File: src/rtl/exec_stage_mc_if.sv
`default_nettype none
// ============================================================================
//  Module      : exec_stage_mc_if
//  Description : Bundle interface for exec_stage_mc. It carries the operand
//                handshake from decode/register-read, the result handshake to
//                writeback, and the flush strobe.
//                master : the surrounding pipeline (drives operands, out_ready)
//                slave  : the execute stage (drives in_ready and results)
//  Revision    : 1.0  initial release
// ============================================================================
interface exec_stage_mc_if #(
   parameter int DW = 16,
   parameter int AW = 8,
   parameter int RW = 4
);
   // Operand side
   logic          flush;
   logic          in_valid;
   logic          in_ready;
   logic [DW-1:0] do1;
   logic [DW-1:0] do2;
   logic [DW-1:0] imm;
   logic [RW-1:0] dest;
   logic [2:0]    alucnt;
   logic          sel;
   logic          wes;
   logic [1:0]    branchs;
   logic [AW-1:0] disp;
   logic [AW-1:0] nxtadrs;
   // Result side
   logic          out_valid;
   logic          out_ready;
   logic [DW-1:0] wdata_e;
   logic [RW-1:0] dest_e;
   logic          we_e;
   logic [AW-1:0] PCd;
   logic          bj;

   modport master (
      output flush, in_valid, do1, do2, imm, dest, alucnt, sel, wes,
             branchs, disp, nxtadrs, out_ready,
      input  in_ready, out_valid, wdata_e, dest_e, we_e, PCd, bj
   );

   modport slave (
      input  flush, in_valid, do1, do2, imm, dest, alucnt, sel, wes,
             branchs, disp, nxtadrs, out_ready,
      output in_ready, out_valid, wdata_e, dest_e, we_e, PCd, bj
   );
endinterface
`default_nettype wire

File: src/rtl/exec_stage_mc.sv
`default_nettype none
// ============================================================================
//  Module      : exec_stage_mc
//  Description : Execute stage with valid/ready handshakes on both sides.
//                ALU (ADD/SUB/AND/OR/XOR/SLL/SRL/SRA), immediate bypass,
//                branch compare and branch-target add. Shifts by n>0 run
//                iteratively at one bit per cycle (latency 1+n); every other
//                op completes in one cycle. The result sits in an output
//                register until the consumer accepts it.
//  Ports       : clk  - clock, all state on rising edge
//                rst  - synchronous reset, active-high
//                bus  - exec_stage_mc_if.slave: flush, operand handshake
//                       (in_valid/in_ready, do1, do2, imm, dest, alucnt, sel,
//                       wes, branchs, disp, nxtadrs) and result handshake
//                       (out_valid/out_ready, wdata_e, dest_e, we_e, PCd, bj)
//  Revision    : 1.0  initial release
// ============================================================================
module exec_stage_mc #(
   parameter int DW = 16,
   parameter int AW = 8,
   parameter int RW = 4
) (
   input  wire logic       clk,
   input  wire logic       rst,
   exec_stage_mc_if.slave  bus
);
   localparam int SW = $clog2(DW);

   typedef enum logic [0:0] {
      S_IDLE  = 1'b0,
      S_SHIFT = 1'b1
   } state_t;

   state_t r_state;
   state_t w_state_nxt;

   // Working state for an iterative shift
   logic [DW-1:0] r_work;
   logic [SW-1:0] r_cnt;
   logic [1:0]    r_sop;
   logic [RW-1:0] r_p_dest;
   logic          r_p_wes;
   logic [AW-1:0] r_p_pcd;
   logic          r_p_taken;

   // Output registers
   logic          r_out_valid;
   logic [DW-1:0] r_wdata;
   logic [RW-1:0] r_dest_e;
   logic          r_we;
   logic [AW-1:0] r_pcd;
   logic          r_taken;

   logic          w_in_ready;
   logic          w_accept;
   logic [SW-1:0] w_amt;
   logic          w_is_shift;
   logic          w_shift_start;
   logic          w_load_single;
   logic          w_shift_done;
   logic [DW-1:0] w_alu;
   logic [DW-1:0] w_result;
   logic          w_taken;
   logic [AW-1:0] w_pcd;
   logic [DW-1:0] w_shift1;

   assign w_in_ready    = !rst && !bus.flush && (r_state == S_IDLE) &&
                          (!r_out_valid || bus.out_ready);
   assign w_accept      = bus.in_valid && w_in_ready;
   assign w_amt         = bus.do2[SW-1:0];
   // alucnt 5..7 are the shifts; the immediate bypass never shifts
   assign w_is_shift    = !bus.sel && bus.alucnt[2] && (bus.alucnt[1:0] != 2'b00);
   assign w_shift_start = w_accept && w_is_shift && (w_amt != '0);
   assign w_load_single = w_accept && !w_shift_start;
   assign w_shift_done  = (r_state == S_SHIFT) && (r_cnt == SW'(1));
   assign w_pcd         = bus.nxtadrs + bus.disp;
   assign w_result      = bus.sel ? bus.imm : w_alu;

   // Single-cycle ALU; a shift reaching here has amount 0, so it passes do1
   always_comb begin
      w_alu = bus.do1;
      case (bus.alucnt)
         3'd0:    w_alu = bus.do1 + bus.do2;
         3'd1:    w_alu = bus.do1 - bus.do2;
         3'd2:    w_alu = bus.do1 & bus.do2;
         3'd3:    w_alu = bus.do1 | bus.do2;
         3'd4:    w_alu = bus.do1 ^ bus.do2;
         default: w_alu = bus.do1;
      endcase
   end

   always_comb begin
      w_taken = 1'b0;
      case (bus.branchs)
         2'd1:    w_taken = (bus.do1 == bus.do2);
         2'd2:    w_taken = (bus.do1 != bus.do2);
         2'd3:    w_taken = ($signed(bus.do1) < $signed(bus.do2));
         default: w_taken = 1'b0;
      endcase
   end

   // One-bit step of the working register; r_sop holds alucnt[1:0]
   always_comb begin
      w_shift1 = {r_work[DW-1], r_work[DW-1:1]};
      case (r_sop)
         2'b01:   w_shift1 = {r_work[DW-2:0], 1'b0};
         2'b10:   w_shift1 = {1'b0, r_work[DW-1:1]};
         default: w_shift1 = {r_work[DW-1], r_work[DW-1:1]};
      endcase
   end

   // FSM state register
   always_ff @(posedge clk) begin
      if (rst) begin
         r_state <= S_IDLE;
      end else begin
         r_state <= w_state_nxt;
      end
   end

   // FSM next state
   always_comb begin
      w_state_nxt = r_state;
      if (bus.flush) begin
         w_state_nxt = S_IDLE;
      end else begin
         case (r_state)
            S_IDLE:  if (w_shift_start) w_state_nxt = S_SHIFT;
            S_SHIFT: if (r_cnt == SW'(1)) w_state_nxt = S_IDLE;
            default: w_state_nxt = S_IDLE;
         endcase
      end
   end

   // Datapath and output registers
   always_ff @(posedge clk) begin
      if (rst) begin
         r_work      <= '0;
         r_cnt       <= '0;
         r_sop       <= '0;
         r_p_dest    <= '0;
         r_p_wes     <= 1'b0;
         r_p_pcd     <= '0;
         r_p_taken   <= 1'b0;
         r_out_valid <= 1'b0;
         r_wdata     <= '0;
         r_dest_e    <= '0;
         r_we        <= 1'b0;
         r_pcd       <= '0;
         r_taken     <= 1'b0;
      end else if (bus.flush) begin
         // Any in-flight shift is dropped; data registers are left as-is
         r_out_valid <= 1'b0;
         r_cnt       <= '0;
      end else begin
         if (w_accept) begin
            r_work    <= bus.do1;
            r_cnt     <= w_shift_start ? w_amt : '0;
            r_sop     <= bus.alucnt[1:0];
            r_p_dest  <= bus.dest;
            r_p_wes   <= bus.wes;
            r_p_pcd   <= w_pcd;
            r_p_taken <= w_taken;
         end else if (r_state == S_SHIFT) begin
            r_work <= w_shift1;
            r_cnt  <= r_cnt - SW'(1);
         end

         if (w_load_single) begin
            r_out_valid <= 1'b1;
            r_wdata     <= w_result;
            r_dest_e    <= bus.dest;
            r_we        <= bus.wes;
            r_pcd       <= w_pcd;
            r_taken     <= w_taken;
         end else if (w_shift_done) begin
            // A shift only starts once the previous result has drained,
            // so the output register is free when the last step lands
            r_out_valid <= 1'b1;
            r_wdata     <= w_shift1;
            r_dest_e    <= r_p_dest;
            r_we        <= r_p_wes;
            r_pcd       <= r_p_pcd;
            r_taken     <= r_p_taken;
         end else if (r_out_valid && bus.out_ready) begin
            r_out_valid <= 1'b0;
         end
      end
   end

   assign bus.in_ready  = w_in_ready;
   assign bus.out_valid = r_out_valid;
   assign bus.wdata_e   = r_wdata;
   assign bus.dest_e    = r_dest_e;
   assign bus.we_e      = r_we && r_out_valid;
   assign bus.PCd       = r_pcd;
   assign bus.bj        = r_taken && r_out_valid;

endmodule
`default_nettype wire
File: src/flat_wrapper.sv
// flat-port wrapper written by rule: the top's interface ports become plain ports
module exec_stage_mc_flat 
#(
   parameter int DW = 16,
   parameter int AW = 8,
   parameter int RW = 4
)
  (clk, rst, bus_flush, bus_in_valid, bus_do1, bus_do2, bus_imm, bus_dest, bus_alucnt, bus_sel, bus_wes, bus_branchs, bus_disp, bus_nxtadrs, bus_out_ready, bus_in_ready, bus_out_valid, bus_wdata_e, bus_dest_e, bus_we_e, bus_PCd, bus_bj);
  exec_stage_mc_if #(.DW(DW), .AW(AW), .RW(RW)) bus_i ();
  input  wire logic clk;
  input  wire logic rst;
  input wire logic [$bits(bus_i.flush)-1:0] bus_flush;
  input wire logic [$bits(bus_i.in_valid)-1:0] bus_in_valid;
  input wire logic [$bits(bus_i.do1)-1:0] bus_do1;
  input wire logic [$bits(bus_i.do2)-1:0] bus_do2;
  input wire logic [$bits(bus_i.imm)-1:0] bus_imm;
  input wire logic [$bits(bus_i.dest)-1:0] bus_dest;
  input wire logic [$bits(bus_i.alucnt)-1:0] bus_alucnt;
  input wire logic [$bits(bus_i.sel)-1:0] bus_sel;
  input wire logic [$bits(bus_i.wes)-1:0] bus_wes;
  input wire logic [$bits(bus_i.branchs)-1:0] bus_branchs;
  input wire logic [$bits(bus_i.disp)-1:0] bus_disp;
  input wire logic [$bits(bus_i.nxtadrs)-1:0] bus_nxtadrs;
  input wire logic [$bits(bus_i.out_ready)-1:0] bus_out_ready;
  output wire logic [$bits(bus_i.in_ready)-1:0] bus_in_ready;
  output wire logic [$bits(bus_i.out_valid)-1:0] bus_out_valid;
  output wire logic [$bits(bus_i.wdata_e)-1:0] bus_wdata_e;
  output wire logic [$bits(bus_i.dest_e)-1:0] bus_dest_e;
  output wire logic [$bits(bus_i.we_e)-1:0] bus_we_e;
  output wire logic [$bits(bus_i.PCd)-1:0] bus_PCd;
  output wire logic [$bits(bus_i.bj)-1:0] bus_bj;
  assign bus_i.flush = bus_flush;
  assign bus_i.in_valid = bus_in_valid;
  assign bus_i.do1 = bus_do1;
  assign bus_i.do2 = bus_do2;
  assign bus_i.imm = bus_imm;
  assign bus_i.dest = bus_dest;
  assign bus_i.alucnt = bus_alucnt;
  assign bus_i.sel = bus_sel;
  assign bus_i.wes = bus_wes;
  assign bus_i.branchs = bus_branchs;
  assign bus_i.disp = bus_disp;
  assign bus_i.nxtadrs = bus_nxtadrs;
  assign bus_i.out_ready = bus_out_ready;
  assign bus_in_ready = bus_i.in_ready;
  assign bus_out_valid = bus_i.out_valid;
  assign bus_wdata_e = bus_i.wdata_e;
  assign bus_dest_e = bus_i.dest_e;
  assign bus_we_e = bus_i.we_e;
  assign bus_PCd = bus_i.PCd;
  assign bus_bj = bus_i.bj;
  exec_stage_mc #(.DW(DW), .AW(AW), .RW(RW)) u_core (.clk(clk), .rst(rst), .bus(bus_i));
endmodule
File: config.mk
export PLATFORM = asap7
export DESIGN_NAME = exec_stage_mc_flat
export DESIGN_NICKNAME = d
export VERILOG_FILES = /design/src/rtl/exec_stage_mc_if.sv /design/src/rtl/exec_stage_mc.sv /design/src/flat_wrapper.sv
export SDC_FILE = /design/constraint.sdc
export NUM_CORES = 1
export LEC_CHECK = 0
export BUFFER_PORTS_ARGS = -buffer_cell BUFx2_ASAP7_75t_R
export CELL_PAD_IN_SITES_DETAIL_PLACEMENT = 0
export CELL_PAD_IN_SITES_GLOBAL_PLACEMENT = 1
export CORE_ASPECT_RATIO = 1.25
export CORE_MARGIN = 2.5
export CORE_UTILIZATION = 46
export CORNER = TC
export CTS_CLUSTER_SIZE = 24
export DETAILED_ROUTE_END_ITERATION = 7
export PLACE_DENSITY = 0.91
export RECOVER_POWER = 25
export SETUP_SLACK_MARGIN = 5.0
export SKIP_CTS_REPAIR_TIMING = 1
export SLEW_MARGIN = 10
export SYNTH_ARGS = -nofsm -noshare
export SYNTH_HDL_FRONTEND = slang
export SYNTH_SLANG_ARGS = --single-unit
export TNS_END_PERCENT = 50
File: constraint.sdc
# times in ps, capacitances in fF
create_clock -name clk -period 670 [get_ports clk]
set_clock_uncertainty 20 [all_clocks]
set_input_delay 134 -clock clk [delete_from_list [all_inputs] [get_ports clk]]
set_output_delay 134 -clock clk [all_outputs]
set_load 3 [all_outputs]
==> out/qor.txt, run 1 <==
OUTCOME
----------------------------------------------------------------------------------------
Outcome                                                                     complete, no violations

HOLD PATH
----------------------------------------------------------------------------------------
Cell count of the worst hold path                                                      1
Kind of path behind the tightest hold check                                 flip-flop to flip-flop

TIMING
----------------------------------------------------------------------------------------
Worst Tran Pin Value                                                              256 ps
Max-slew violation count                                                               0
Number of failing setup endpoints in the final timing report                           0
Final-report hold violation count                                                      0
Slew HR                                                                            20.0%
RSZ-0062 raised after global routing                                               false
Setup total negative slack                                                          0 ps
Max frequency                                                                   1860 MHz
Portion of the clock cycle consumed by the worst path in the final layout          80.3%
Post-route minimum period                                                         538 ps

FLOW RUN
----------------------------------------------------------------------------------------
Max-cap violations                                                                     0

FINISH
----------------------------------------------------------------------------------------
Number of antenna cells inserted                                                       0
Fraction of layout cells with a size suffix above 1                                40.9%
Post-layout nets                                                                     998
Final core area utilization                                                        51.3%
Leading cell type in the layout, fill and taps excluded                            BUFx2
Commonest cells after routing, fill and taps aside                          113 x BUFx2, 94 x INVx1, 79 x AO21x1
Total of fill cells in the finished design                                          1159
Area overhead of the layout relative to synthesis                                  8.01%
Area of all placed cells without fillers                                        107 um^2

PLACED DESIGN
----------------------------------------------------------------------------------------
Number of port buffers                                                               111
Routability congestion estimate                                                    0.570
DPL Wire Length                                                                  2000 um
Standard cell area after detailed placement                                     105 um^2

CRITICAL PATH
----------------------------------------------------------------------------------------
Endpoint required time on the critical path                                       706 ps
Top fanout value on the critical path                                                 12
Launching element type of the critical path                                 primary input
Arrival time of the worst setup path                                              574 ps
Critical Path End Type                                                         flip-flop
Slack of the worst reg-to-reg path                                                226 ps
R2R depth                                                                              7
Worst Path Class, Setup                                                     primary input to flip-flop

FLOORPLANNING
----------------------------------------------------------------------------------------
Total core area                                                                 208 um^2
Horizontal die dimension                                                         18.1 um
Effective utilization at floorplan                                                 47.5%
Chip Height                                                                      21.4 um
Number of placement rows                                                              59
Area of the die                                                                 387 um^2
Top-level I/O count                                                                  112

GRT
----------------------------------------------------------------------------------------
Vias in the first global route                                                      7259
Grt total ovfl                                                                         0
Wire length of the first global-routing pass                                     3920 um
Maximum number of pins on one net before global-route repair                          45
Combined global-route utilization of all metal layers                              7.84%

ROUTE
----------------------------------------------------------------------------------------
Number of iterations in the first detailed-routing pass                                3
Length of routed M3 wiring                                                       1300 um
Via-to-Cell Ratio                                                                   7.92
Routed length on M4                                                               293 um
Routed via count                                                                    8166
Drt wl/cell                                                                      2.53 um
Overall routed net length                                                        2610 um
Detailed router's first-iteration violation count                                    200
Detailed-routing wirelength on M2                                                 911 um
Drt drc                                                                                0
Detail Route Antenna Nets                                                              0

CTS
----------------------------------------------------------------------------------------
H-tree lvl count                                                                       3
CTS Buf Count                                                                          9
Clock net sink count                                                                  68
TritonCTS clock tree                                                               built
Clk pin slew, worst setup/hold paths                                               21 ps
Insertion delay to the later sink of the worst-skew pair                           62 ps
Clock tree buffer depth                                                                2
Buffer type at the clock tree root                                                 BUFx4

POWER
----------------------------------------------------------------------------------------
Pleak                                                                            89.1 nW
Total power per unit cell area                                              3250 nW/um^2
Peak supply drop                                                                0.952 mV
Post-route total power                                                          0.347 mW

SYNTHESIS
----------------------------------------------------------------------------------------
Avg Inst Size Synth                                                           0.116 um^2
Instance count of the mapped netlist                                                 852
Sequential share of the synthesized area                                           20.1%
FF+latch count, synth                                                                 68
Count of yosys warnings during synthesis                                               1
Predominant post-synthesis flop cell                                            DFFHQNx1
Number of unique standard cell types used by synthesis                                44
Async SR Flop Fraction                                                                0%
Netlist area before placement                                                  98.9 um^2
Mapped Nets                                                                          941

==> Yosys cell counts (5+ instances only) <==
master    number  area, um^2
AND2x2        46        4.02
AND3x1        43        3.76
AND4x1         6       0.612
AND5x1         5       0.583
AO21x1        79        6.91
AO221x1       21        3.06
AO22x1         5       0.656
AO32x1         9        1.05
AOI211x1      27        4.72
AOI21x1       23        2.68
BUFx2         55        4.01
BUFx3         13        1.14
BUFx6f         6       0.875
DFFHQNx1      68        19.8
FAx1           9        1.84
INVx1         94        4.11
MAJx2         24        3.15
NAND2x1       65        5.69
NOR2x1        17        1.49
OA211x2       71        8.28
OA21x2        31        3.16
OAI21x1       15        1.75
OR2x2         20        1.75
OR3x1         25        2.19
OR4x1          9       0.919
XNOR2x2       19        3.05
XOR2x2        12        1.92
==> cells by family (layout without fill, tap and decap cells) <==
| group | count (synthesis) | in the layout | synth area share, % |
|---|---|---|---|
| simple gates | 243 | 243 | 22.3 |
| fa+ha+maj | 33 | 33 | 5.04 |
| buf+inv | 169 | 230 | 10.4 |
| flops | 68 | 68 | 20.1 |
| xor+xnor | 34 | 34 | 5.56 |
| compound gates | 305 | 305 | 36.7 |
==> power breakdown <==
group | internal (mW) | switching (mW)
registers | 0.127 | 0.00399
clock network | 0.0426 | 0.0410
logic | 0.0609 | 0.0714
total | 0.230 | 0.116
==> stage by stage <==
| step | setup WS (ps) | instances | hold slack [ps] |
|---|---|---|---|
| 2_1_floorplan | 117 | 852 | 36.1 |
| 4_1_cts | 138 | 1031 | 38.6 |
| 6_report | 132 | 1031 | 37.8 |
| 5_1_grt | 126 | 1031 | 38.9 |
| 3_3_place_gp | 78.0 | 1016 | 38.1 |
| 3_5_place_dp | 73.1 | 1016 | 37.9 |
==> worst max-delay path, cell delays in order <==
cell and delay [ps]:
BUFx2 34, XNOR2x2 49, AND4x1 20, OR3x1 35, NAND3x1 22, OA211x2 38, OAI21x1 14, MAJx2 30
MAJx2 29, FAx1 35, OR3x1 24, AOI21x1 11, OR4x1 37, AO32x1 31, AO22x2 26
==> state kept, by name, indices dropped and copies added (netlist names), 2 cells and up <==
signal and flops:
u_core.bus.wdata_e 16, u_core.r_work 16, u_core.bus.PCd 8, u_core.r_p_pcd 8
u_core.bus.dest_e 4, u_core.r_cnt 4, u_core.r_p_dest 4, u_core.r_sop 2
==> worst paths after layout <==
path / start / endpoint
worst max-delay path: bus_do1[5] / u_core.bus.wdata_e[15]
worst min-delay path: u_core.bus.dest_e[3] / u_core.bus.dest_e[3]
worst max register to register: u_core.r_state / u_core.bus.PCd[2]
worst min register to register: u_core.bus.dest_e[3] / u_core.bus.dest_e[3]
==> routing by layer <==
metal	part of all wire (%)	GRT usage, %
M7	0	0
M6	0	0
M5	3.9	2.47
M4	11	2.31
M3	50	16.5
M2	35	16.6
==> final cells by class <==
| class | count | area, um^2 | area share [%] |
|---|---|---|---|
| sequential | 68 | 19.8 | 18.6 |
| multi-input combinational | 615 | 68.8 | 64.4 |
| clock buffer | 15 | 1.66 | 1.56 |
| timing repair buffer | 121 | 8.95 | 8.38 |
| inverter | 94 | 4.11 | 3.85 |
| tap | 118 | 3.44 | 3.22 |
No activity file was read; power rests on OpenSTA's default activity.
==> run 2: changes to the inputs <==
clock period = 544 ps   (was 670 ps; I/O delays follow)
==> out/qor.txt, run 2 (synthesis gave the netlist of run 1 again) <==
PLACED DESIGN
----------------------------------------------------------------------------------------
Routability congestion estimate                                                    0.564   was 0.570
Worst setup timing slack at the placement stage                                  6.26 ps   was 73.1 ps
Number of port buffers                                                               111   unchanged
DPL Wire Length                                                                  2100 um   was 2000 um

CTS
----------------------------------------------------------------------------------------
Clock tree buffer depth                                                                2   unchanged
Buffer type at the clock tree root                                                 BUFx4   unchanged
TritonCTS clock tree                                                               built   unchanged
Clock net sink count                                                                  68   unchanged
Insertion delay to the later sink of the worst-skew pair                           62 ps   about the same
Clk pin slew, worst setup/hold paths                                               20 ps   was 21 ps
CTS Buf Count                                                                          9   unchanged
H-tree lvl count                                                                       3   unchanged

TIMING
----------------------------------------------------------------------------------------
Slack of the critical path                                                       65.2 ps   was 132 ps
Max-slew violation count                                                               0   unchanged
Portion of the clock cycle consumed by the worst path in the final layout          88.0%
Setup total negative slack                                                          0 ps   unchanged
Slew HR                                                                            48.9%   was 20.0%
Final-report hold violation count                                                      0   unchanged
Number of failing setup endpoints in the final timing report                           0   unchanged
Worst Tran Pin Value                                                              164 ps   was 256 ps
Max frequency                                                                   2090 MHz
Post-route minimum period                                                         479 ps
RSZ-0062 raised after global routing                                               false   unchanged

ROUTE
----------------------------------------------------------------------------------------
Detail Route Antenna Nets                                                              0   unchanged
Via-to-Cell Ratio                                                                   7.86   was 7.92
Number of iterations in the first detailed-routing pass                                4   was 3
Drt wl/cell                                                                      2.50 um   was 2.53 um
Routed via count                                                                    8390   was 8166
Overall routed net length                                                        2670 um   was 2610 um
Detailed router's first-iteration violation count                                    193   was 200
Drt drc                                                                                0   unchanged

CRITICAL PATH
----------------------------------------------------------------------------------------
Critical Path End Type                                                         flip-flop   unchanged
Slowest cell delay on critical path                                                39 ps   was 49 ps
Capturing point of the worst reg2reg path                                   u_core.bus.wdata_e[12]   was u_core.bus.PCd[2]
Worst Path Class, Setup                                                     primary input to flip-flop   unchanged
Slack of the worst reg-to-reg path                                                125 ps   was 226 ps
RR Startpoint                                                               u_core.r_state   unchanged
Endpoint required time on the critical path                                       581 ps   was 706 ps
Crit path max-delay cell type                                                    XNOR2x2   unchanged
Arrival time of the worst setup path                                              516 ps   was 574 ps
R2R depth                                                                              8   was 7
Crit path cell chain                                                        BUFx2 -> XNOR2x2 -> AND4x1 -> OR3x1 -> NAND3x1 -> OA211x2 -> OAI21x1 -> MAJx2 -> MAJx2 -> FAx1 -> OR3x1 -> AOI21x1 -> OR4x1 -> AO32x1 -> AO22x2   unchanged
Launching element type of the critical path                                 primary input   unchanged
Top fanout value on the critical path                                                  4   was 12

GRT
----------------------------------------------------------------------------------------
Maximum number of pins on one net before global-route repair                          44   was 45
Wire length of the first global-routing pass                                     4030 um   was 3920 um
Combined global-route utilization of all metal layers                              8.00%   was 7.84%
Vias in the first global route                                                      7618   was 7259
Grt total ovfl                                                                         0   unchanged

FINISH
----------------------------------------------------------------------------------------
Final core area utilization                                                        53.0%   was 51.3%
Number of antenna cells inserted                                                       0   unchanged
Total of fill cells in the finished design                                          1156   was 1159
Post-layout nets                                                                    1036   was 998
Area overhead of the layout relative to synthesis                                  11.5%   was 8.01%
Commonest cells after routing, fill and taps aside                          113 x BUFx2, 94 x INVx1, 79 x AO21x1   unchanged
Leading cell type in the layout, fill and taps excluded                            BUFx2   unchanged
Fraction of layout cells with a size suffix above 1                                43.2%   was 40.9%

HOLD PATH
----------------------------------------------------------------------------------------
Cell count of the worst hold path                                                      1   unchanged
Kind of path behind the tightest hold check                                 flip-flop to flip-flop   unchanged
Worst hold path endpoint                                                    u_core.bus.PCd[1]   was u_core.bus.dest_e[3]
HP Start                                                                    u_core.bus.PCd[1]   was u_core.bus.dest_e[3]

FLOORPLANNING
----------------------------------------------------------------------------------------
Top-level I/O count                                                                  112   unchanged
Horizontal die dimension                                                         18.1 um   unchanged
Total core area                                                                 208 um^2   unchanged
Area of the die                                                                 387 um^2   unchanged
Chip Height                                                                      21.4 um   unchanged
Effective utilization at floorplan                                                 47.5%   unchanged
Number of placement rows                                                              59   unchanged

FLOW RUN
----------------------------------------------------------------------------------------
Max-cap violations                                                                     0   unchanged

POWER
----------------------------------------------------------------------------------------
Total power per unit cell area                                              3990 nW/um^2   was 3250 nW/um^2
Pleak                                                                            93.9 nW   was 89.1 nW
Peak supply drop                                                                 1.20 mV   was 0.952 mV

OUTCOME
----------------------------------------------------------------------------------------
Outcome                                                                     complete, no violations   unchanged

## run 2: cell count changes in the layout (fill, tap and decap cells not counted), sizes merged
cell / delta
BUF: +37
## run 2: cell type report
type                            instances  area [um^2]  share of cell area, %
Sequential cell                        68         19.8                   18.0
Clock buffer                           14         1.72                   1.56
Multi-Input combinational cell        615         68.8                   62.4
Inverter                               94         4.11                   3.73
Tap cell                              118         3.44                   3.12
Timing Repair Buffer                  159         12.4                   11.2
## run 2: power by group
| part | total [mW] | leakage (nW) | internal, mW | switching, mW |
|---|---|---|---|---|
| Combinational | 0.170 | 76.7 | 0.0805 | 0.0894 |
| Clock | 0.108 | 2.20 | 0.0578 | 0.0506 |
| Sequential | 0.161 | 15.1 | 0.156 | 0.00499 |
| Total | 0.440 | 93.9 | 0.295 | 0.145 |
## run 2: stage by stage
step,std cells,cell area (um^2),power (mW),hold slack [ps]
final,1068,110,0.440,38.3
after global routing,1068,110,0.452,40.7
after CTS,1068,110,0.439,38.7
after detailed placement,1054,109,0.336,37.9
after global placement,1054,109,0.335,37.9
after floorplan,852,98.9,0.302,36.1
## run 2: per-layer routing
layer  vias to the layer above  global-route usage [%]  share of wire (%)  wire (um)
M1                        3206                       -                  -          -
M2                        4555                    16.8                 34        917
M3                         562                    17.0                 50       1330
M4                          67                    2.59                 12        323
M5                           0                    2.25                3.7        100
M6                           0                       0                  0          0
M7                           -                       0                  0          0
## run 2: how the worst max path moves through the flow
stage                from                endpoint  slack [ps]  depth (start not counted)
2_1_floorplan  bus_do2[5]  u_core.bus.wdata_e[15]          16                         15
3_3_place_gp   bus_do2[5]  u_core.bus.wdata_e[15]           9                         15
3_5_place_dp   bus_do2[5]  u_core.bus.wdata_e[15]           6                         15
4_1_cts        bus_do2[5]  u_core.bus.wdata_e[15]          70                         15
5_1_grt        bus_do2[5]  u_core.bus.wdata_e[15]          61                         15
6_report       bus_do2[5]  u_core.bus.wdata_e[15]          65                         15
## run 2: worst max-delay path, delay by kind of cell
family          cells  cell delay [ps]
buf+inv             1               19
xor+xnor            1               39
fa+ha+maj           3               95
simple gates        5              139
compound gates      5              113
==> run 3: changes to the inputs <==
CORE_UTILIZATION = 31   (was 46)
PLACE_DENSITY = 0.7   (was 0.91)
clock period = 399 ps   (was 544 ps; I/O delays follow)
==> out/qor.txt, run 3 (synthesis gave the netlist of run 1 again) <==
OUTCOME
----------------------------------------------------------------------------------------
Outcome                                                                     finished, violations left   was complete, no violations
Violated checks                                                             negative setup slack

FINISH
----------------------------------------------------------------------------------------
Final core area utilization                                                        38.4%   was 53.0%
Leading cell type in the layout, fill and taps excluded                            BUFx3   was BUFx2
Area overhead of the layout relative to synthesis                                  21.8%   was 11.5%
Number of antenna cells inserted                                                       0   unchanged
Post-layout nets                                                                    1120   was 1036
Commonest cells after routing, fill and taps aside                          113 x BUFx3, 107 x BUFx2, 92 x INVx1   was 113 x BUFx2, 94 x INVx1, 79 x AO21x1
Fraction of layout cells with a size suffix above 1                                48.2%   was 43.2%

POWER
----------------------------------------------------------------------------------------
Clock Power Share                                                                  24.5%   was 24.7%
Total power per unit cell area                                              5280 nW/um^2   was 3990 nW/um^2
Peak supply drop                                                                 2.82 mV   was 1.20 mV
Switching power share of the total                                                 33.0%   about the same
Pleak                                                                             108 nW   was 93.9 nW
Switching component of the power                                                0.210 mW   was 0.145 mW
Post-route total power                                                          0.636 mW   was 0.440 mW
Combinational cell fraction of total power                                         41.1%   was 38.7%
Reg power frac                                                                     34.4%   was 36.7%
Design internal power                                                           0.426 mW   was 0.295 mW

FLOORPLANNING
----------------------------------------------------------------------------------------
Area of the die                                                                 524 um^2   was 387 um^2
Total core area                                                                 314 um^2   was 208 um^2
Effective utilization at floorplan                                                 31.5%   was 47.5%
Top-level I/O count                                                                  112   unchanged
Number of placement rows                                                              73   was 59
Horizontal die dimension                                                         21.0 um   was 18.1 um
Chip Height                                                                      25.0 um   was 21.4 um

CRITICAL PATH
----------------------------------------------------------------------------------------
Worst Path Class, Setup                                                     primary input to flip-flop   unchanged
Endpoint required time on the critical path                                       438 ps   was 581 ps
R2R depth                                                                             10   was 8
Arrival time of the worst setup path                                              471 ps   was 516 ps
RR Startpoint                                                               u_core.r_state   unchanged
Capturing point of the worst reg2reg path                                   u_core.r_taken   was u_core.bus.wdata_e[12]
Top fanout value on the critical path                                                  5   was 4
Critical Path End Type                                                         flip-flop   unchanged
Last element of the critical path                                           u_core.bus.wdata_e[15]   unchanged
Launch point of the worst path                                                bus_do2[5]   unchanged
Launching element type of the critical path                                 primary input   unchanged
Slack of the worst reg-to-reg path                                                 22 ps   was 125 ps

TIMING
----------------------------------------------------------------------------------------
Post-route minimum period                                                         432 ps
Slew HR                                                                            50.5%   was 48.9%
RSZ-0062 raised after global routing                                                true   was false
Max frequency                                                                   2310 MHz
Setup total negative slack                                                      -86.0 ps   was 0 ps
Max-slew violation count                                                               0   unchanged
Portion of the clock cycle consumed by the worst path in the final layout           108%
Slack of the critical path                                                      -33.4 ps   was 65.2 ps
Number of failing setup endpoints in the final timing report                           5   was 0
Final-report hold violation count                                                      0   unchanged
Worst Tran Pin Value                                                              158 ps   was 164 ps

ROUTE
----------------------------------------------------------------------------------------
Detailed router's first-iteration violation count                                    214   was 193
Drt wl/cell                                                                      2.54 um   was 2.50 um
Drt drc                                                                                0   unchanged
Routed via count                                                                    8656   was 8390
Overall routed net length                                                        3010 um   was 2670 um
Number of iterations in the first detailed-routing pass                                4   unchanged
Detail Route Antenna Nets                                                              0   unchanged
Via-to-Cell Ratio                                                                   7.32   was 7.86

CTS
----------------------------------------------------------------------------------------
Buffer type at the clock tree root                                                 BUFx4   unchanged
Clock net sink count                                                                  68   unchanged
Insertion delay to the later sink of the worst-skew pair                           64 ps   was 62 ps
H-tree lvl count                                                                       3   unchanged
Clk pin slew, worst setup/hold paths                                               22 ps   was 20 ps
CTS Buf Count                                                                          9   unchanged
Clock tree buffer depth                                                                2   unchanged
TritonCTS clock tree                                                               built   unchanged

PLACED DESIGN
----------------------------------------------------------------------------------------
Routability congestion estimate                                                    0.575   was 0.564
Worst setup timing slack at the placement stage                                  -107 ps   was 6.26 ps
DPL Wire Length                                                                  2430 um   was 2100 um
Number of port buffers                                                               111   unchanged

FLOW RUN
----------------------------------------------------------------------------------------
Max-cap violations                                                                     0   unchanged

HOLD PATH
----------------------------------------------------------------------------------------
Kind of path behind the tightest hold check                                 primary input to flip-flop   was flip-flop to flip-flop

GRT
----------------------------------------------------------------------------------------
Combined global-route utilization of all metal layers                              6.77%   was 8.00%
Grt total ovfl                                                                         0   unchanged
Wire length of the first global-routing pass                                     4480 um   was 4030 um
Vias in the first global route                                                      7984   was 7618
Maximum number of pins on one net before global-route repair                          45   was 44

run 3: changes by cell type in the layout (fill, tap and decap cells not counted), sizes merged:
cell,delta
INV,+2
BUF,+84
run 3: power groups by stage:
stage | clock network, mW | registers, mW | logic (mW)
finish | 0.155 | 0.219 | 0.262
global route | 0.164 | 0.219 | 0.273
CTS | 0.157 | 0.219 | 0.259
detailed placement | 0 | 0.227 | 0.259
global placement | 0 | 0.227 | 0.258
floorplan | 0 | 0.226 | 0.187
run 3: worst min path at each step:
stage | start | endpoint | slack (ps) | cells after the start
after floorplan | u_core.r_work[0] | u_core.r_work[0] | 36 | 1
after global placement | u_core.r_work[0] | u_core.r_work[0] | 38 | 1
after detailed placement | u_core.bus.dest_e[0] | u_core.bus.dest_e[0] | 38 | 1
after CTS | bus_flush | u_core.bus.out_valid | 14 | 2
after global routing | bus_flush | u_core.bus.out_valid | 13 | 2
final | bus_flush | u_core.bus.out_valid | 16 | 2
run 3: worst max-delay path: stages:
cell	delay, ps
BUFx12f	13
XNOR2x2	37
AND4x1	18
OR3x1	35
NAND3x1	23
OA211x2	34
OAI21x1	11
MAJx2	26
MAJx2	29
FAx1	38
OR3x1	23
AOI21x1	10
OR4x1	35
AO32x1	31
AO22x2	26
run 3: area by class of cell:
class	count	area, um^2
Fill cell	1601	194
Multi-Input combinational cell	615	68.9
Timing Repair Buffer	243	21.5
Sequential cell	68	19.8
Tap cell	146	4.26
Inverter	94	4.14
Clock buffer	14	1.72
Clock inverter	2	0.146
run 3: through the flow:
step	cell area, um^2	cells	hold WS, ps
after floorplan	99.2	852	36.1
final	120	1182	16.2
after global placement	118	1165	37.9
after CTS	119	1181	14.4
after detailed placement	118	1165	38.3
after global routing	120	1182	13.0
run 3: layer usage:
layer / global-route usage (%) / wire length, um / up-vias
M1: - / - / 3375
M2: 14.3 / 1100 / 4751
M3: 14.6 / 1520 / 454
M4: 2.04 / 285 / 76
M5: 1.71 / 105 / 0
M6: 0 / 0 / 0
M7: 0 / 0 / -
